## config.mk

```make
export PLATFORM = asap7
export DESIGN_NAME = non_stop_etc_multilane
export DESIGN_NICKNAME = d
export VERILOG_FILES = /design/src/rtl/non_stop_etc_multilane.sv
export SDC_FILE = /design/constraint.sdc
export NUM_CORES = 1
export LEC_CHECK = 0
export BUFFER_PORTS_ARGS = -buffer_cell BUFx2_ASAP7_75t_R
export CORE_ASPECT_RATIO = 0.8
export CORE_UTILIZATION = 35
export CORNER = BC
export CTS_CLUSTER_SIZE = 30
export DETAILED_ROUTE_END_ITERATION = 8
export HOLD_SLACK_MARGIN = 12.0
export PLACE_DENSITY_LB_ADDON = 0.15
export RECOVER_POWER = 50
export SYNTH_ARGS = -nofsm -noshare
export SYNTH_HDL_FRONTEND = slang
export SYNTH_SLANG_ARGS = --single-unit
```

## constraint.sdc

```tcl
# times in ps, capacitances in fF
create_clock -name clk -period 630 [get_ports clk]
set_clock_uncertainty 5 [all_clocks]
set_input_delay 126 -clock clk [delete_from_list [all_inputs] [get_ports clk]]
set_output_delay 126 -clock clk [all_outputs]
set_load 10 [all_outputs]
```

## src/rtl/non_stop_etc_multilane.sv

```systemverilog
// Multi-lane non-stop ETC controller: each lane queues reader verdicts between
// the E-pass reader and the barrier, with operator override, closing gap and statistics.
module non_stop_etc_multilane #(
  parameter int LANES     = 4,
  parameter int DEPTH     = 4,
  parameter int CNT_W     = 16,
  parameter int CLOSE_GAP = 3,
  parameter int LVL_W     = $clog2(DEPTH) + 1
) (
  input  logic                   clk,
  input  logic                   reset,
  input  logic [LANES-1:0]       sensor1,
  input  logic [LANES-1:0]       sensor2,
  input  logic [LANES-1:0]       sensor3,
  input  logic [2*LANES-1:0]     valid_Epass,
  input  logic [LANES-1:0]       enable,
  output logic [LANES-1:0]       barrier,
  output logic [LANES-1:0]       low_bal,
  output logic [LANES-1:0]       err,
  output logic [LVL_W*LANES-1:0] q_level,
  output logic [LVL_W*LANES-1:0] occ,
  output logic [CNT_W*LANES-1:0] pass_cnt,
  output logic [CNT_W*LANES-1:0] fail_cnt
);

  localparam int PTR_W = $clog2(DEPTH);
  localparam int GAP_W = (CLOSE_GAP < 1) ? 1 : $clog2(CLOSE_GAP + 1);
  localparam logic [LVL_W-1:0] OCC_MAX = {LVL_W{1'b1}};
  localparam logic [CNT_W-1:0] CNT_MAX = {CNT_W{1'b1}};

  for (genvar i = 0; i < LANES; i++) begin : g_lane
    logic             s1_q, s2_q, s3_q, en_q;
    logic [1:0]       cap_q, cap_d;
    logic [1:0]       mem_q [DEPTH];
    logic [1:0]       mem_d [DEPTH];
    logic [PTR_W-1:0] rd_q, rd_d, wr_q, wr_d;
    logic [LVL_W-1:0] lvl_q, lvl_d, occ_q, occ_d;
    logic [GAP_W-1:0] gap_q, gap_d;
    logic [CNT_W-1:0] pc_q, pc_d, fc_q, fc_d;
    logic             bar_q, bar_d, err_q, err_d;
    logic [1:0]       code, head, entry;
    logic             s1_rise, s2_fall, s3_fall, en_rise;
    logic             empty, full, ovr, pop, push, head_pass_eff, occ_unf;

    // Queue entries are {pass, low}; head decisions use the state at the start of the cycle
    always_comb begin
      code          = valid_Epass[2*i +: 2];
      s1_rise       = sensor1[i] & ~s1_q;
      s2_fall       = s2_q & ~sensor2[i];
      s3_fall       = s3_q & ~sensor3[i];
      en_rise       = enable[i] & ~en_q;
      empty         = (lvl_q == {LVL_W{1'b0}});
      full          = (lvl_q == LVL_W'(DEPTH));
      head          = mem_q[rd_q];
      ovr           = en_rise & ~empty & ~head[1];
      head_pass_eff = head[1] | ovr;
      pop           = s3_fall & ~empty;
      push          = s2_fall & (~full | pop);
      entry         = {cap_q[1], (cap_q == 2'b11)};
      occ_unf       = 1'b0;
      occ_d         = occ_q;
      lvl_d         = lvl_q;

      cap_d = s2_fall ? 2'b00 :
              ((sensor2[i] & (cap_q == 2'b00) & (code != 2'b00)) ? code : cap_q);

      // A push into the slot being popped must win over an override of that same slot
      for (int j = 0; j < DEPTH; j++) begin
        mem_d[j] = (push && (wr_q == PTR_W'(j))) ? entry :
                   ((ovr && (rd_q == PTR_W'(j))) ? 2'b10 : mem_q[j]);
      end

      rd_d = pop  ? rd_q + PTR_W'(1) : rd_q;
      wr_d = push ? wr_q + PTR_W'(1) : wr_q;

      case ({push, pop})
        2'b10:   lvl_d = lvl_q + LVL_W'(1);
        2'b01:   lvl_d = lvl_q - LVL_W'(1);
        default: lvl_d = lvl_q;
      endcase

      case ({s1_rise, s3_fall})
        2'b10:   occ_d = (occ_q == OCC_MAX) ? occ_q : occ_q + LVL_W'(1);
        2'b01: begin
          occ_d   = (occ_q == {LVL_W{1'b0}}) ? occ_q : occ_q - LVL_W'(1);
          occ_unf = (occ_q == {LVL_W{1'b0}});
        end
        default: occ_d = occ_q;
      endcase

      pc_d = (pop & head_pass_eff & (pc_q != CNT_MAX)) ? pc_q + CNT_W'(1) : pc_q;
      fc_d = (pop & ~head_pass_eff & (fc_q != CNT_MAX)) ? fc_q + CNT_W'(1) : fc_q;

      gap_d = pop ? GAP_W'(CLOSE_GAP) :
              ((gap_q != GAP_W'(0)) ? gap_q - GAP_W'(1) : gap_q);
      bar_d = s3_fall ? 1'b0 : (~empty & head[1] & (gap_q == GAP_W'(0)));
      err_d = err_q | (s2_fall & full & ~pop) | (s3_fall & empty) | occ_unf;
    end

    // Lane state register
    always_ff @(posedge clk) begin
      if (reset) begin
        s1_q  <= 1'b0;
        s2_q  <= 1'b0;
        s3_q  <= 1'b0;
        en_q  <= 1'b0;
        cap_q <= 2'b00;
        rd_q  <= {PTR_W{1'b0}};
        wr_q  <= {PTR_W{1'b0}};
        lvl_q <= {LVL_W{1'b0}};
        occ_q <= {LVL_W{1'b0}};
        gap_q <= {GAP_W{1'b0}};
        pc_q  <= {CNT_W{1'b0}};
        fc_q  <= {CNT_W{1'b0}};
        bar_q <= 1'b0;
        err_q <= 1'b0;
        for (int j = 0; j < DEPTH; j++) mem_q[j] <= 2'b00;
      end else begin
        s1_q  <= sensor1[i];
        s2_q  <= sensor2[i];
        s3_q  <= sensor3[i];
        en_q  <= enable[i];
        cap_q <= cap_d;
        rd_q  <= rd_d;
        wr_q  <= wr_d;
        lvl_q <= lvl_d;
        occ_q <= occ_d;
        gap_q <= gap_d;
        pc_q  <= pc_d;
        fc_q  <= fc_d;
        bar_q <= bar_d;
        err_q <= err_d;
        for (int j = 0; j < DEPTH; j++) mem_q[j] <= mem_d[j];
      end
    end

    assign barrier[i]                  = bar_q;
    assign low_bal[i]                  = ~empty & head[1] & head[0];
    assign err[i]                      = err_q;
    assign q_level[i*LVL_W +: LVL_W]   = lvl_q;
    assign occ[i*LVL_W +: LVL_W]       = occ_q;
    assign pass_cnt[i*CNT_W +: CNT_W]  = pc_q;
    assign fail_cnt[i*CNT_W +: CNT_W]  = fc_q;
  end

endmodule

```

## asap7_excerpts/config.mk

```make
# Excerpt of asap7/config.mk
# A value set with ?= is a default, which the design's own settings replace.
export DONT_USE_CELLS          = *x1p*_ASAP7* *xp*_ASAP7*
export DONT_USE_CELLS          += SDF* ICG*
export MIN_ROUTING_LAYER       ?= M2
export MIN_CLK_ROUTING_LAYER   ?= M4
export MAX_ROUTING_LAYER       ?= M7
```

## asap7_excerpts/tech.lef

```lef
# Excerpt of asap7/lef/asap7_tech_1x_201209.lef
LAYER M1
  TYPE ROUTING ;
  DIRECTION VERTICAL ;
  PITCH 0.036 ;
  WIDTH 0.018 ;
END M1
LAYER M2
  TYPE ROUTING ;
  DIRECTION HORIZONTAL ;
  WIDTH 0.018 ;
  PITCH 0.045 0.036 ;
END M2
LAYER M3
  TYPE ROUTING ;
  DIRECTION VERTICAL ;
  PITCH 0.036 ;
  WIDTH 0.018 ;
END M3
LAYER M4
  TYPE ROUTING ;
  DIRECTION HORIZONTAL ;
  PITCH 0.048 ;
  WIDTH 0.024 ;
END M4
LAYER M5
  TYPE ROUTING ;
  DIRECTION VERTICAL ;
  PITCH 0.048 ;
  WIDTH 0.024 ;
END M5
LAYER M6
  TYPE ROUTING ;
  DIRECTION HORIZONTAL ;
  PITCH 0.064 ;
  WIDTH 0.032 ;
END M6
LAYER M7
  TYPE ROUTING ;
  DIRECTION VERTICAL ;
  PITCH 0.064 ;
  WIDTH 0.032 ;
  TYPE ROUTING ;
  DIRECTION VERTICAL ;
END M7
# Excerpt of asap7/lef/asap7sc7p5t_28_R_1x_220121a.lef
SITE asap7sc7p5t
  CLASS CORE ;
  SIZE 0.054 BY 0.270 ;
END asap7sc7p5t
```

## asap7_excerpts/setRC.tcl

```tcl
# Excerpt of asap7/setRC.tcl
# Resistance in kohm and capacitance in fF, per um of wire. Final timing uses extracted values instead.
set_layer_rc -layer M2 -resistance 4.62311E-02 -capacitance 1.84542E-01
set_layer_rc -layer M3 -resistance 3.63251E-02 -capacitance 1.53955E-01
set_layer_rc -layer M4 -resistance 2.03083E-02 -capacitance 1.89434E-01
set_layer_rc -layer M5 -resistance 1.93005E-02 -capacitance 1.71593E-01
set_layer_rc -layer M6 -resistance 1.18619E-02 -capacitance 1.76146E-01
set_layer_rc -layer M7 -resistance 1.25311E-02 -capacitance 1.47030E-01
set_wire_rc -signal -resistance 3.23151E-02 -capacitance 1.73323E-01
set_wire_rc -clock -resistance 5.13971E-02 -capacitance 1.44549E-01
```

## asap7_excerpts/cells.lib

```liberty
/* An excerpt, not the whole library; the values are those that the flow read. It holds, for a
   selection of cell families, the type with the most instances after synthesis (run 1). It also
   covers part of the worst setup path after synthesis (run 1). Some of that path's arcs have their
   delay table, in full. All files have the units and conditions of the first. Everything else is
   left out. */
/* asap7/lib/NLDM/asap7sc7p5t_INVBUF_RVT_FF_nldm_220122.lib.gz */
library (asap7sc7p5t_INVBUF_RVT_FF_nldm_211120) {
  delay_model : table_lookup;
  capacitive_load_unit (1,ff);
  leakage_power_unit : "1pW";
  time_unit : "1ps";
  voltage_unit : "1V";
  nom_temperature : 0;
  nom_voltage : 0.77;
  operating_conditions (PVT_0P77V_0C) {
    process : 1;
    temperature : 0;
    voltage : 0.77;
  }
  cell (INVx1_ASAP7_75t_R) {
    area : 0.04374;
    leakage_power () {
      value : 32.6162;
    }
    pin (Y) {
      direction : output;
      function : "!A";
      max_capacitance : 46.08;
    }
    pin (A) {
      direction : input;
      capacitance : 0.683716;
    }
  }
}
/* asap7/lib/NLDM/asap7sc7p5t_SIMPLE_RVT_FF_nldm_211120.lib.gz */
library (asap7sc7p5t_SIMPLE_RVT_FF_nldm_250407) {
  lu_table_template (delay_template_7x7) {
    variable_1 : input_net_transition;
    variable_2 : total_output_net_capacitance;
  }
  cell (AND2x2_ASAP7_75t_R) {
    area : 0.08748;
    cell_leakage_power : 91.3895;
    leakage_power () {
      value : 91.3895;
    }
    pin (Y) {
      direction : output;
      function : "(A * B)";
      max_capacitance : 92.16;
      timing () {
        related_pin : "B";
        timing_sense : positive_unate;
        timing_type : combinational;
        cell_rise (delay_template_7x7) {
          index_1 ("5, 10, 20, 40, 80, 160, 320");
          index_2 ("1.44, 2.88, 5.76, 11.52, 23.04, 46.08, 92.16");
          values ( \
            "14.5526, 17.064, 21.3821, 29.3052, 44.6323, 75.0805, 135.871", \
            "16.0074, 18.5079, 22.8394, 30.7643, 46.0984, 76.553, 137.348", \
            "18.674, 21.1732, 25.5252, 33.439, 48.7714, 79.2408, 140.036", \
            "22.2, 24.7497, 29.1523, 37.1895, 52.5519, 83.0027, 143.811", \
            "26.787, 29.3834, 33.8191, 41.8233, 57.2419, 87.7866, 148.593", \
            "32.2677, 35.0826, 39.6322, 47.6557, 62.9111, 93.4601, 154.605", \
            "38.3376, 41.5458, 46.4652, 54.6509, 69.957, 100.328, 161.188" \
          );
        }
      }
    }
    pin (A) {
      direction : input;
      capacitance : 0.565527;
    }
    pin (B) {
      direction : input;
      capacitance : 0.577011;
    }
  }
  cell (NOR2x1_ASAP7_75t_R) {
    area : 0.08748;
    cell_leakage_power : 45.8729;
    leakage_power () {
      value : 45.8729;
    }
    pin (Y) {
      direction : output;
      function : "(!A * !B)";
      max_capacitance : 46.08;
      timing () {
        related_pin : "B";
        timing_sense : negative_unate;
        timing_type : combinational;
        cell_rise (delay_template_7x7) {
          index_1 ("5, 10, 20, 40, 80, 160, 320");
          index_2 ("0.72, 1.44, 2.88, 5.76, 11.52, 23.04, 46.08");
          values ( \
            "5.97304, 7.93538, 11.7201, 19.1487, 33.8854, 63.3077, 122.093", \
            "7.35075, 9.4301, 13.2457, 20.7021, 35.4657, 64.9064, 123.721", \
            "9.11875, 11.9025, 16.3684, 23.8618, 38.6546, 68.128, 126.977", \
            "11.4874, 15.1058, 20.9371, 30.0901, 45.1159, 74.5354, 133.43", \
            "14.5919, 19.3293, 27.0275, 39.0425, 57.5385, 87.6138, 146.398", \
            "18.7822, 24.9336, 34.8863, 50.7146, 75.1764, 112.421, 172.605", \
            "24.3169, 32.3296, 45.2711, 65.9873, 98.0907, 147.468, 222.148" \
          );
        }
      }
    }
    pin (A) {
      direction : input;
      capacitance : 1.08944;
    }
    pin (B) {
      direction : input;
      capacitance : 1.10419;
    }
  }
  cell (OR3x1_ASAP7_75t_R) {
    area : 0.08748;
    cell_leakage_power : 72.8067;
    leakage_power () {
      value : 72.8067;
    }
    pin (Y) {
      direction : output;
      function : "(A) + (B) + (C)";
      max_capacitance : 46.08;
    }
    pin (A) {
      direction : input;
      capacitance : 0.653695;
    }
    pin (B) {
      direction : input;
      capacitance : 0.613187;
    }
    pin (C) {
      direction : input;
      capacitance : 0.646268;
    }
  }
}
/* asap7/lib/NLDM/asap7sc7p5t_SEQ_RVT_FF_nldm_220123.lib */
library (asap7sc7p5t_SEQ_RVT_FF_nldm_220123) {
  cell (DFFHQNx1_ASAP7_75t_R) {
    area : 0.2916;
    leakage_power () {
      value : 150.698;
    }
    pin (QN) {
      direction : output;
      function : "IQN";
      max_capacitance : 46.08;
    }
    pin (CLK) {
      direction : input;
      capacitance : 0.52201;
    }
    pin (D) {
      direction : input;
      capacitance : 0.62135;
    }
    ff (IQN,IQNN) {
      clocked_on : "CLK";
      next_state : "!D";
    }
  }
}
```

# == The excerpt's cells in the synthesized netlist (run 1) ==
# synth_cells_by_type
cell_type,count,area_um2
DFFHQNx1,248,72.317
INVx1,238,10.410
AND2x2,103,9.010
OR3x1,89,7.786
NOR2x1,61,5.336
types not in the excerpt (32),683,73.644
total,1422,178.503

# == Worst setup path after synthesis (run 1), arc by arc ==
# OpenSTA, ideal clock, no wires.
# synth_path_start
kind,input -> register
input_arrival_ps,126.0
# synth_arcs
cell_type,pins,edge_in_out,in_slew_ps,output_load_fF,arc_delay_ps,out_arrival_ps
NOR2x1,B->Y,fall->rise,0.0,6.22,18.8,144.8
AND2x2,B->Y,rise->rise,39.5,4.50,27.1,171.9
OA31x2,B1->Y,rise->rise,18.0,1.80,24.4,196.4
BUFx2,A->Y,rise->rise,10.9,6.88,22.5,218.9
AND4x2,B->Y,rise->rise,23.3,2.79,31.7,250.6
XNOR2x1,B->Y,rise->rise,17.3,0.58,16.2,266.8
AND2x2,B->Y,rise->rise,15.9,0.62,16.2,283.0
# synth_capture
t_arrival_ps,283.0
required_time_ps,610.0
setup_slack_ps,327.0

==> impl.org, run 1 <==
** Status
- Status :: complete, no violations

** Global routing
- For this run, global-route usage on M4 was measured as 0.0224.
- Entering global routing, the biggest net connects 80 pins.
- For this run, global-route usage on M3 was measured as 0.128.
- Global routing's busiest layer :: M2
- Overflow after GRT :: 0
- For this run, the total global-route usage over all layers was measured as 0.0721.
- First-pass GRT wire length :: 5.79 mm
- M2 routing resource usage after global routing :: 0.189
- The number of global-route vias before repair came to 11400.

** Critical path
- Max stage delay cell, worst path :: DFFHQNx1
- Counting stages on the worst path, the most repeated cell is OA211x2.
- Longest individual stage delay on the worst path :: 58 ps
- The setup path with the least slack is of type reg -> out.
- At the worst endpoint, the required time is 499 ps.
- Along the worst path, the maximum fanout reaches 8.
- The number of buffers and inverters on the critical path is 1.
- List of cells traversed by the critical path :: NAND2x1 -> OA211x2 -> OR2x2 -> OA211x2 -> BUFx2
- Dominant delay contributor by cell family on the critical path :: compound AO/OA/AOI/OAI gates
- The worst setup path is launched from a register.
- Critical Path End Type :: primary output
- Critical Path AT :: 242 ps

** Final layout
- Layout overhead on the synthesized area :: 11.6%
- In the final layout, the share of cells above drive strength 1 is 0.324.
- Non-filler instance count after layout :: 1766
- Most common cell after layout, fill and taps aside :: DFFHQNx1
- Most frequent cells in the layout :: DFFHQNx1, INVx1, BUFx2, AND2x2, AND3x1
- # diodes :: 0
- The net count of the finished layout is 1598.

** Clocking
- Root cell of the clock tree :: BUFx8
- Clock network latency to the later pin of the worst-skew pair :: 66 ps
- # resized after CTS :: 0
- In this run the number of H-tree levels came out at 1.
- The clock net in this run drives a total of 248 sinks.
- In this run the deepest clock path goes through 3 buffers.
- Clock-pin slew was measured on the worst setup and hold paths at 13 ps.
- Buffers inserted during clock tree synthesis total 15.
- CTS tree :: done
- After clock tree synthesis, the flow added hold-fix buffers numbering 0.
- After clock tree synthesis, the setup repair step added 0 buffers.

** Logic synthesis
- For this run, the register share of the synthesized area comes to 0.405.
- Synthesis handed over a netlist of 1422 instances.
- Mapped Area :: 179 um2
- Averaged over all synthesized cells, the footprint is 0.126 um2.
- Counting flops and latches in the post-synthesis netlist gives 248.
- Counting every net in the synthesized netlist gives 1448.
- For this run, the number of Yosys warnings is 1.
- Distinct cell type count after synthesis :: 37

** Floorplanning
- For this design the top-level I/O count stands at 190.
- The core region is 504 um2.
- Die outline area :: 605 um2
- The initial utilization of the core area, before any placement, comes to 0.354.
- Die Y-Extent :: 22.2 um
- The floorplan has 74 rows.
- Die Wd :: 27.2 um

** Pwr
- The worst-case IR drop observed on VDD is 0.00218 V.
- The share of total power dissipated in the clock network is 0.382.
- Net switching power figure :: 0.308 mW
- Relative contribution of sequential cells to total power :: 0.512
- Of the total power, the share spent switching nets is 0.252.
- In this run the static leakage power is 128 nW.
- Cell internal power dissipation :: 0.913 mW
- In this run the power density over the cells is 6130 nW/um2.
- Logic pwr share :: 0.106

** Timing
- F_max :: 2.68 GHz
- Final setup vio count :: 0
- Final-report hold violation count :: 0
- The final max-slew violation count is 0.
- Of the available clock period, the critical path in the final layout requires 0.592.
- Total Neg Setup Slack :: 0 ps
- Measured against its own limit, the worst slew margin works out to 0.287.
- Final min period :: 373 ps
- Setup repair after global routing left no endpoint under its margin.
- Pin slew with the least headroom to its limit :: 228 ps

** Route
- Total vias in the final route :: 12500
- Number of design rule violations left after detail routing :: 0
- Routed WL :: 3.73 mm
- The first routing iteration left 323 violations.
- Routed WL per cell :: 2.11 um
- Once detail routing completed, the nets flagged for antenna violations numbered 0.
- The first detailed-routing pass ran for 4 iterations.
- In the routed layout, each cell is associated on average with a via count of 7.09.

** Placement
- After legalization and detailed placement, the total HPWL measured 2.76 mm.
- Routability congestion estimate from global placement :: 0.544
- Number of placed instances, taps included :: 1741
- The count of buffers added on input and output ports is 189.

** Worst hold path
- Hold Crit Class :: reg -> reg

** Run
- The tool flagged a number of max-cap violations equal to 0.
[cell usage after synthesis, drive strengths merged]
library cell	count	area (um2)
OR3	90	7.89
OR5	22	2.57
AND2	103	9.01
AND3	97	8.51
OA222	1	0.175
XNOR2	56	9.04
OA21	45	4.59
INV	238	10.4
OR4	45	4.61
AOI221	3	0.612
DFFHQN	248	72.3
OAI21	29	3.38
AND4	41	4.23
OR2	36	3.15
NOR2	61	5.34
NAND3	9	1.44
AO22	5	0.656
OA31	3	0.656
AND5	3	0.350
NAND2	59	5.22
OA211	47	5.48
AOI22	2	0.292
AOI211	19	3.32
AOI21	20	2.33
BUF	60	4.55
AO32	7	0.816
NOR3	16	2.57
AO21	57	4.99
[registers in the layout (all words and copies together) (netlist names), named ones only]
| signal | flops |
|---|---|
| g_lane.fc_q | 64 |
| g_lane.pc_q | 64 |
| g_lane.mem_q | 32 |
| g_lane.lvl_q | 12 |
| g_lane.occ_q | 12 |
| g_lane.cap_q | 8 |
| g_lane.gap_q | 8 |
| g_lane.rd_q | 8 |
| g_lane.wr_q | 8 |
| g_lane.bar_q | 4 |
| g_lane.en_q | 4 |
| g_lane.err_q | 4 |
| g_lane.s1_q | 4 |
| g_lane.s2_q | 4 |
| g_lane.s3_q | 4 |
[layout make-up]
| cell class | count | area [um2] |
|---|---|---|
| Multi-Input combinational cell | 876 | 91.2 |
| Timing Repair Buffer | 193 | 14.1 |
| Tap cell | 186 | 5.42 |
| Sequential cell | 248 | 72.3 |
| Clock buffer | 22 | 5.61 |
| Fill cell | 2531 | 305 |
| Inverter | 238 | 10.4 |
| Clock inverter | 3 | 0.219 |
[through the flow]
step	hold slack, ps	setup WS (ps)	instance area [um2]	total power [mW]	util
2_1_floorplan	30.3	327	179	0.757	-
4_1_cts	32.9	252	199	1.23	0.396
6_report	32.2	257	199	1.22	0.395
5_1_grt	34.2	246	199	1.25	0.395
3_3_place_gp	31.9	293	194	0.775	0.384
3_5_place_dp	32.6	293	194	0.775	0.384
[worst register-to-register path, stage delays in order (launching register included)]
cell and delay [ps]:
DFFHQNx1 50, AND3x1 43, NOR2x1 35, OA31x2 42, NAND2x1 40, XNOR2x2 30
AND2x2 14
[power groups by stage]
stage / clock network, mW / logic (mW) / registers [mW]
after global placement: 0 / 0.130 / 0.645
after floorplan: 0 / 0.116 / 0.641
after detailed placement: 0 / 0.130 / 0.645
after global routing: 0.491 / 0.136 / 0.626
final: 0.467 / 0.130 / 0.625
after CTS: 0.475 / 0.130 / 0.626
[per-layer routing]
layer / vias to the layer above / routed length, um
M7: - / 0
M6: 0 / 0
M5: 0 / 132
M4: 135 / 292
M3: 553 / 1570
M2: 6770 / 1740
M1: 5064 / -
[logic make-up (layout without fill, tap and decap cells)]
| group | Yosys count | after routing | share of synthesized area |
|---|---|---|---|
| xor gates and xnor gates | 56 | 56 | 0.0506 |
| and+or+nand+nor | 582 | 582 | 0.307 |
| DFF | 248 | 248 | 0.405 |
| AOI/OAI and AO/OA | 238 | 238 | 0.153 |
| buffers and inverters | 298 | 456 | 0.0838 |
[worst paths after layout]
check / slack [ps] / to / depth (start not counted) / startpoint
worst min register to register: 32 / g_lane[3].err_q$_SDFF_PP0_ / 1 / g_lane[3].err_q$_SDFF_PP0_
worst max register to register: 358 / g_lane[2].pc_q[0]$_SDFFE_PP0P_ / 6 / g_lane[2].lvl_q[0]$_SDFFE_PP0P_
worst min-delay path: 32 / g_lane[3].err_q$_SDFF_PP0_ / 1 / g_lane[3].err_q$_SDFF_PP0_
worst max-delay path: 257 / low_bal[3] / 5 / register
(Power assumes the default switching activity.)
==> run 2: changes to the inputs <==
==> constraint.sdc (replaced) <==
# times in ps, capacitances in fF
create_clock -name clk -period 310 [get_ports clk]
set_clock_uncertainty 5 [all_clocks]
set_input_delay 62 -clock clk [delete_from_list [all_inputs] [get_ports clk]]
set_output_delay 62 -clock clk [all_outputs]
set_load 10 [all_outputs]
==> run 2 against run 1 <==
Effect of this change:
- combinational power up 110%
- sequential share of layout area down 0.29 points
- sequential cell count is the same
- critical path type unchanged
- critical endpoint unchanged
- highest routed layer unchanged
==> impl.org, run 2 (synthesis gave the netlist of run 1 again) <==
** Status
- Status :: complete, no violations (unchanged)

** Floorplanning
- Count of boundary I/O pins :: 190 (unchanged)
- Core Box Area :: 504 um2 (unchanged)
- Number of core rows :: 74 (unchanged)
- The die area was 605 um2 (unchanged).
- Die Y-Extent :: 22.2 um (unchanged)
- The width of the chip came to 27.2 um (unchanged).
- The starting utilization of the core area is 0.354 (unchanged).

** Critical path
- Critical Path AT :: 235 ps (was 242 ps)
- List of cells traversed by the critical path :: NAND2x1 -> OA211x2 -> OR2x2 -> OA211x2 -> BUFx2 (unchanged)
- The reg-to-reg setup timing slack is 40 ps (was 358 ps).
- The largest stage delay on the critical path was 52 ps (was 58 ps).
- The sort of element at the start of the critical path is a register (unchanged).
- Required time worst endpoint :: 243 ps (was 499 ps)
- The beginning of the worst register-to-register path is g_lane[0].pc_q[0]$_SDFFE_PP0P_ (was g_lane[2].lvl_q[0]$_SDFFE_PP0P_).
- The peak fanout along the critical path was 7 (was 8).
- Critical Path End Type :: primary output (unchanged)
- Depth of the worst register-to-register path :: 6 (unchanged)
- The endpoint of the worst-slack reg-to-reg timing path is g_lane[0].pc_q[13]$_SDFFE_PP0P_ (was g_lane[2].pc_q[0]$_SDFFE_PP0P_).
- The cell family contributing the most delay on the critical path is compound AO/OA/AOI/OAI gates (unchanged).
- The cell repeated most along the worst path was OA211x2 (unchanged).
- Combined buffer and inverter count along the critical path :: 1 (unchanged)
- Max stage delay cell, worst path :: DFFHQNx2 (was DFFHQNx1)
- Path type of the worst setup path :: reg -> out (unchanged)

** Route
- Total vias in the final route :: 12500 (about the same)
- The count of nets left with antenna violations after detail routing is 0 (unchanged).
- The DRC marker count from the first detailed-route iteration is 229 (was 323).
- The final routed DRC violation total came to 0 (unchanged).
- The per-cell routed wire length came to 2.04 um (was 2.11 um).
- Via density per instance :: 7.01 (was 7.09)
- Routed WL :: 3.65 mm (was 3.73 mm)
- The total iterations of the first detailed-routing run came to 4 (unchanged).

** Timing
- Of the available clock period, the critical path in the final layout requires 0.974.
- Final setup vio count :: 0 (unchanged)
- Subtracting the final worst setup slack from the clock period gives 302 ps.
- Unrepaired setup endpoints after global routing: false (unchanged).
- The final max-slew violation count was 0 (unchanged).
- The slew at the pin closest to its max-slew limit is 185 ps (was 228 ps).
- F_max :: 3.31 GHz
- Total Neg Setup Slack :: 0 ps (unchanged)
- The headroom to the max-slew limit was 0.423 (was 0.287).
- Final-report hold violation count :: 0 (unchanged)

** Global routing
- Pin count of the biggest net entering global routing :: 62 (was 80)
- Global-route usage over all layers :: 0.0706 (was 0.0721)
- First-pass GRT wire length :: 5.69 mm (was 5.79 mm)
- The remaining global-route overflow came to 0 (unchanged).
- Vias in the first global route :: 11500 (was 11400)

** Clocking
- The clock transition at the registers of the reported paths came to 14 ps (was 13 ps).
- Clock network latency to the later pin of the worst-skew pair :: 65 ps (was 66 ps)
- The H-tree depth is 1 (unchanged).
- The library cell used as clock root buffer is BUFx8 (unchanged).
- Clock sink count :: 248 (unchanged)
- The number of buffers added by the clock tree synthesis step is 15 (unchanged).
- The maximum clock path buffer count was 3 (unchanged).
- The TritonCTS clock tree is done (unchanged).

** Placement
- The total placed cells including tap cells came to 1744 (was 1741).
- The number of buffer cells added on primary ports was 189 (unchanged).
- Routability congestion estimate from global placement :: 0.554 (was 0.544)
- The half-perimeter wire length of the detailed placement result was 2.69 mm (was 2.76 mm).

** Pwr
- Leakage :: 130 nW (was 128 nW)
- The clock share of power came to 0.378 (was 0.382).
- The worst supply voltage drop on vdd came to 0.00435 V (was 0.00218 V).
- The internal cell power was 1.85 mW (was 0.913 mW).
- The share of power burned in combinational logic is 0.108 (was 0.106).
- Relative contribution of sequential cells to total power :: 0.514 (was 0.512)
- Pwr/cell area :: 12300 nW/um2 (was 6130 nW/um2)
- The power dissipated by switching net loads came to 0.627 mW (was 0.308 mW).
- The switching power as a share of total power came to 0.254 (was 0.252).

** Worst hold path
- Hold path endpoint :: g_lane[0].cap_q[0]$_SDFFE_PP0P_ (was g_lane[3].err_q$_SDFF_PP0_)
- The class of the tightest hold or removal check is in -> reg (was reg -> reg).
- Hold-critical path depth :: 3 (was 1)
- The hold path startpoint is valid_Epass[0] (was g_lane[3].err_q$_SDFF_PP0_).

** Final layout
- Non-filler instance count after layout :: 1788 (was 1766)
- The number of fillers in the final layout was 2525 (was 2531).
- The final standard cell utilization of the core is 0.399 (was 0.395).
- The most common cell after layout, fill and taps aside is DFFHQNx1 (unchanged).
- The number of diodes was 0 (unchanged).
- Layout overhead on the synthesized area :: 12.6% (was 11.6%)
- Most frequent cells in the layout :: DFFHQNx1, INVx1, BUFx2, AND2x2, AND3x1 (unchanged)
- Fraction of final layout cells with drive strength greater than 1 :: 0.335 (was 0.324)
- Net count reported at finish :: 1620 (was 1598)
- Registers with the most flip-flops :: g_lane.fc_q x64, g_lane.pc_q x64, g_lane.mem_q x32 (unchanged)

** Run
- Max-capacitance violation count :: 0 (unchanged)
## run 2: power groups by stage
stage / registers, mW / clock network, mW / logic [mW]
after global routing: 1.27 / 0.986 / 0.280
after floorplan: 1.30 / 0 / 0.235
final: 1.27 / 0.935 / 0.267
after CTS: 1.27 / 0.954 / 0.270
after detailed placement: 1.31 / 0 / 0.265
after global placement: 1.31 / 0 / 0.264
## run 2: cell type report
class / count / area [um2] / area share
clock inverter: 3 / 0.219 / 0.00109
sequential: 248 / 72.3 / 0.360
tap: 186 / 5.42 / 0.0270
clock buffer: 22 / 5.50 / 0.0274
inverter: 238 / 10.4 / 0.0518
timing repair buffer: 215 / 15.8 / 0.0786
multi-input combinational: 876 / 91.2 / 0.454
## run 2: metrics by stage
stage	hold WS, ps	power (mW)	setup WS (ps)	cell area (um2)
2_1_floorplan	30.3	1.54	71.0	179
6_report	18.9	2.47	7.94	201
3_3_place_gp	33.2	1.57	37.5	194
5_1_grt	16.0	2.54	0.453	201
4_1_cts	14.7	2.50	2.87	201
3_5_place_dp	33.5	1.57	36.8	194
## run 2: timing repair
action / 4_1_cts / 5_1_grt
endpoints found under the setup margin: 2 / 2
setup buffers: 0 / 3
gates cloned: 0 / 0
hold buffers: 16 / 0
resized for setup: 2 / 0
endpoints found under the hold margin: 16 / 0
## run 2: worst min-delay path, cell delays in order
cell,delay [ps]
BUFx2,11
AO32x1,15
AND2x2,13
## run 2: worst max-delay path by stage
stage	startpoint	end	slack (ps)	depth (start not counted)
2_1_floorplan	sensor3[0]	g_lane[0].pc_q[4]$_SDFFE_PP0P_	71	7
3_3_place_gp	enable[0]	g_lane[0].fc_q[12]$_SDFFE_PP0P_	38	7
3_5_place_dp	enable[0]	g_lane[0].fc_q[12]$_SDFFE_PP0P_	37	7
4_1_cts	register	low_bal[2]	3	5
5_1_grt	register	low_bal[3]	0.5	5
6_report	register	low_bal[3]	8	5
## run 2: routing by layer
| layer | wire, um | global-route usage | vias to the layer above |
|---|---|---|---|
| M5 | 137 | 0.0148 | 0 |
| M7 | 0 | 0 | - |
| M4 | 266 | 0.0217 | 128 |
| M3 | 1560 | 0.129 | 497 |
| M1 | - | - | 5109 |
| M6 | 0 | 0 | 0 |
| M2 | 1680 | 0.181 | 6792 |
==> run 3: changes to the inputs <==
==> constraint.sdc (replaced) <==
# times in ps, capacitances in fF
create_clock -name clk -period 310 [get_ports clk]
set_clock_uncertainty 5 [all_clocks]
set_input_delay 15.5 -clock clk [delete_from_list [all_inputs] [get_ports clk]]
set_output_delay 15.5 -clock clk [all_outputs]
set_load 10 [all_outputs]
==> run 3 against run 2 <==
Effect of this change:
- global-route usage is 0.21 points higher
- design area up 3.5%
- power shrank 1.5%
- count of clock-buffer cells in the layout is the same
- register-to-register slack hardly changed
- cell count increased by 5.8%
- critical path depth up 1
- sequential share of layout area fell by 1.2 points
- critical endpoint is now g_lane[0].pc_q[14]$_SDFFE_PP0P_
- worst setup slack gained 33 ps
- first-iteration DRC count up 16%
- non-clock buffer count is 106 higher
- die area unchanged
==> impl.org, run 3 (synthesis gave the netlist of run 1 again) <==
** Timing
- Unrepaired setup endpoints after global routing :: false (unchanged)
- Final-report hold violation count :: 0 (unchanged)
- The top achievable clock speed came to 3.72 GHz (was 3.31 GHz).
- Number of max-slew violations in the final report :: 0 (unchanged)
- Post-route worst hold slack :: 20.3 ps (was 18.9 ps)
- Period utilization :: 0.868 (was 0.974)
- The total negative setup slack is 0 ps (unchanged).
- The headroom to the max-slew limit was 0.220 (was 0.423).
- The slew at the pin closest to its max-slew limit is 250 ps (was 185 ps).
- The final critical-path required period came to 269 ps (was 302 ps).
- The total setup violations reported at the end of the flow was 0 (unchanged).

** Critical path
- The cell repeated most along the worst path was OR5x1 (was OA211x2).
- The largest stage delay on the critical path was 59 ps (was 52 ps).
- List of cells traversed by the critical path :: OR5x1 -> OR5x1 -> OR5x1 -> AND4x2 -> NAND3x1 -> AND3x1 (was NAND2x1 -> OA211x2 -> OR2x2 -> OA211x2 -> BUFx2)
- Required time worst endpoint :: 361 ps (was 243 ps)
- Critical Path End Type :: register (was primary output)
- The sort of element at the start of the critical path is a register (unchanged).
- Max stage delay cell, worst path :: OR5x1 (was DFFHQNx2)
- The worst setup path category was reg -> reg (was reg -> out).
- The critical path data arrival time came to 320 ps (was 235 ps).
- Worst Path Max Fanout :: 12 (was 7)

** Pwr
- Pwr/cell area :: 11700 nW/um2 (was 12300 nW/um2)
- Leakage :: 134 nW (was 130 nW)
- The worst supply voltage drop on vdd is 0.00454 V (was 0.00435 V).
- The overall power of the completed layout came to 2.43 mW (was 2.47 mW).

** Placement
- Port Buf Inserts :: 189 (unchanged)
- The half-perimeter wire length of the detailed placement result was 2.72 mm (was 2.69 mm).
- Routability congestion estimate from global placement :: 0.549 (was 0.554)

** Final layout
- Fraction of final layout cells with drive strength greater than 1 :: 0.375 (was 0.335)
- Most frequent cells in the layout :: BUFx2, DFFHQNx1, INVx1, AND2x2, AND3x1 (was DFFHQNx1, INVx1, BUFx2, AND2x2, AND3x1)
- The most common cell after layout, fill and taps aside was BUFx2 (was DFFHQNx1).
- Registers with the most flip-flops: g_lane.fc_q x64, g_lane.pc_q x64, g_lane.mem_q x32 (unchanged).
- Flip-flop and latch area :: 72.3 um2 (about the same)
- # diodes :: 0 (unchanged)
- Layout overhead on the synthesized area :: 16.5% (was 12.6%)
- The number of fillers in the final layout is 2545 (was 2525).
- Net count reported at finish :: 1726 (was 1620)
- Area used by multi-input combinational logic :: 91.2 um2 (unchanged)

** Clocking
- Number of buffers created by CTS :: 15 (unchanged)
- Setup Fix Bufs, Post-CTS :: 0 (unchanged)
- Clock buffer depth :: 3 (unchanged)
- The library cell used as clock root buffer is BUFx8 (unchanged).
- H-Tree Depth :: 1 (unchanged)
- The TritonCTS clock tree is done (unchanged).
- Clock sink count :: 248 (unchanged)
- Clock network latency to the later pin of the worst-skew pair :: 64 ps (was 65 ps)
- The clock transition at the registers of the reported paths is 15 ps (was 14 ps).

** Floorplanning
- The die height is 22.2 um (unchanged).
- Die outline area :: 605 um2 (unchanged)
- Effective utilization at floorplan :: 0.354 (unchanged)
- Count of boundary I/O pins :: 190 (unchanged)
- Die Wd :: 27.2 um (unchanged)
- The number of standard-cell rows in the floorplan was 74 (unchanged).
- The placeable core region is 504 um2 (unchanged).

** Run
- Max-capacitance violation count :: 0 (unchanged)

** Route
- The wire length on M3 came to 1.62 mm (was 1.56 mm).
- Via density per instance :: 6.83 (was 7.01)
- The count of nets left with antenna violations after detail routing is 0 (unchanged).
- Wire length on M2 :: 1.68 mm (about the same)
- The per-cell routed wire length came to 1.96 um (was 2.04 um).
- The DRC marker count from the first detailed-route iteration came to 265 (was 229).
- The final routed DRC violation total was 0 (unchanged).
- The total M4 wirelength after detailed routing is 263 um (was 266 um).
- The total via count in the routed design came to 12900 (was 12500).
- Routed WL :: 3.71 mm (was 3.65 mm)
- The total iterations of the first detailed-routing run came to 4 (unchanged).

** Global routing
- The number of global-route vias before repair is 12000 (was 11500).
- The largest net degree at the start of global routing came to 46 (was 62).
- First-pass GRT wire length :: 5.89 mm (was 5.69 mm)
- The remaining global-route overflow was 0 (unchanged).
- Global-route usage over all layers :: 0.0728 (was 0.0706)

** Status
- Status :: complete, no violations (unchanged)

** Worst hold path
- The class of the tightest hold or removal check is in -> reg (unchanged).
## run 3: changes by cell type in the layout (fill, tap and decap cells not counted), sizes merged
cell / delta
INV: -2
BUF: +106
## run 3: through the flow
stage          area, um2  cells   util  worst slack, ps
2_1_floorplan        179   1422      -             71.0
3_3_place_gp         194   1748  0.386             40.2
3_5_place_dp         194   1748  0.386             38.7
4_1_cts              208   1892  0.413             42.5
5_1_grt              208   1892  0.413             32.9
6_report             208   1892  0.413             40.9
## run 3: area by class of cell
type	count	share of cell area
clock buffer	22	0.0239
multi-input combinational	876	0.439
clock inverter	1	0.000561
inverter	238	0.0501
tap	186	0.0261
sequential	248	0.348
timing repair buffer	321	0.113
## run 3: path summary, 6_finish.rpt
kind                            slack [ps]                            from                              end  cells past startpoint
worst max-delay path                    41  g_lane[0].pc_q[0]$_SDFFE_PP0P_  g_lane[0].pc_q[14]$_SDFFE_PP0P_                      6
worst min register to register          33      g_lane[3].err_q$_SDFF_PP0_       g_lane[3].err_q$_SDFF_PP0_                      1
worst max register to register          41  g_lane[0].pc_q[0]$_SDFFE_PP0P_  g_lane[0].pc_q[14]$_SDFFE_PP0P_                      6
worst min-delay path                    20                       enable[0]        g_lane[0].en_q$_SDFF_PP0_                      7
## run 3: timing repair
action | CTS | global route
setup endpoints to repair | 0 | 0
hold buffers | 121 | 0
endpoints found under the hold margin | 112 | 0
gates resized for setup | 0 | 0
## run 3: critical path, delay by kind of cell (launching register included)
kind             cells  cell delay [ps]
flip-flops           1               50
AND/OR/NAND/NOR      6              204
## run 3: routing by layer
layer,vias up,track usage,part of all wire
M4,131,0.0223,0.071
M3,503,0.135,0.44
M6,0,0,0
M5,0,0.0154,0.039
M7,-,0,0
M1,5318,-,-
M2,6965,0.184,0.45
## run 3: report_power, final
part | internal [mW] | switching [mW] | total (mW)
registers | 1.24 | 0.0301 | 1.27
logic | 0.137 | 0.164 | 0.301
clock network | 0.435 | 0.427 | 0.862
total | 1.81 | 0.621 | 2.43
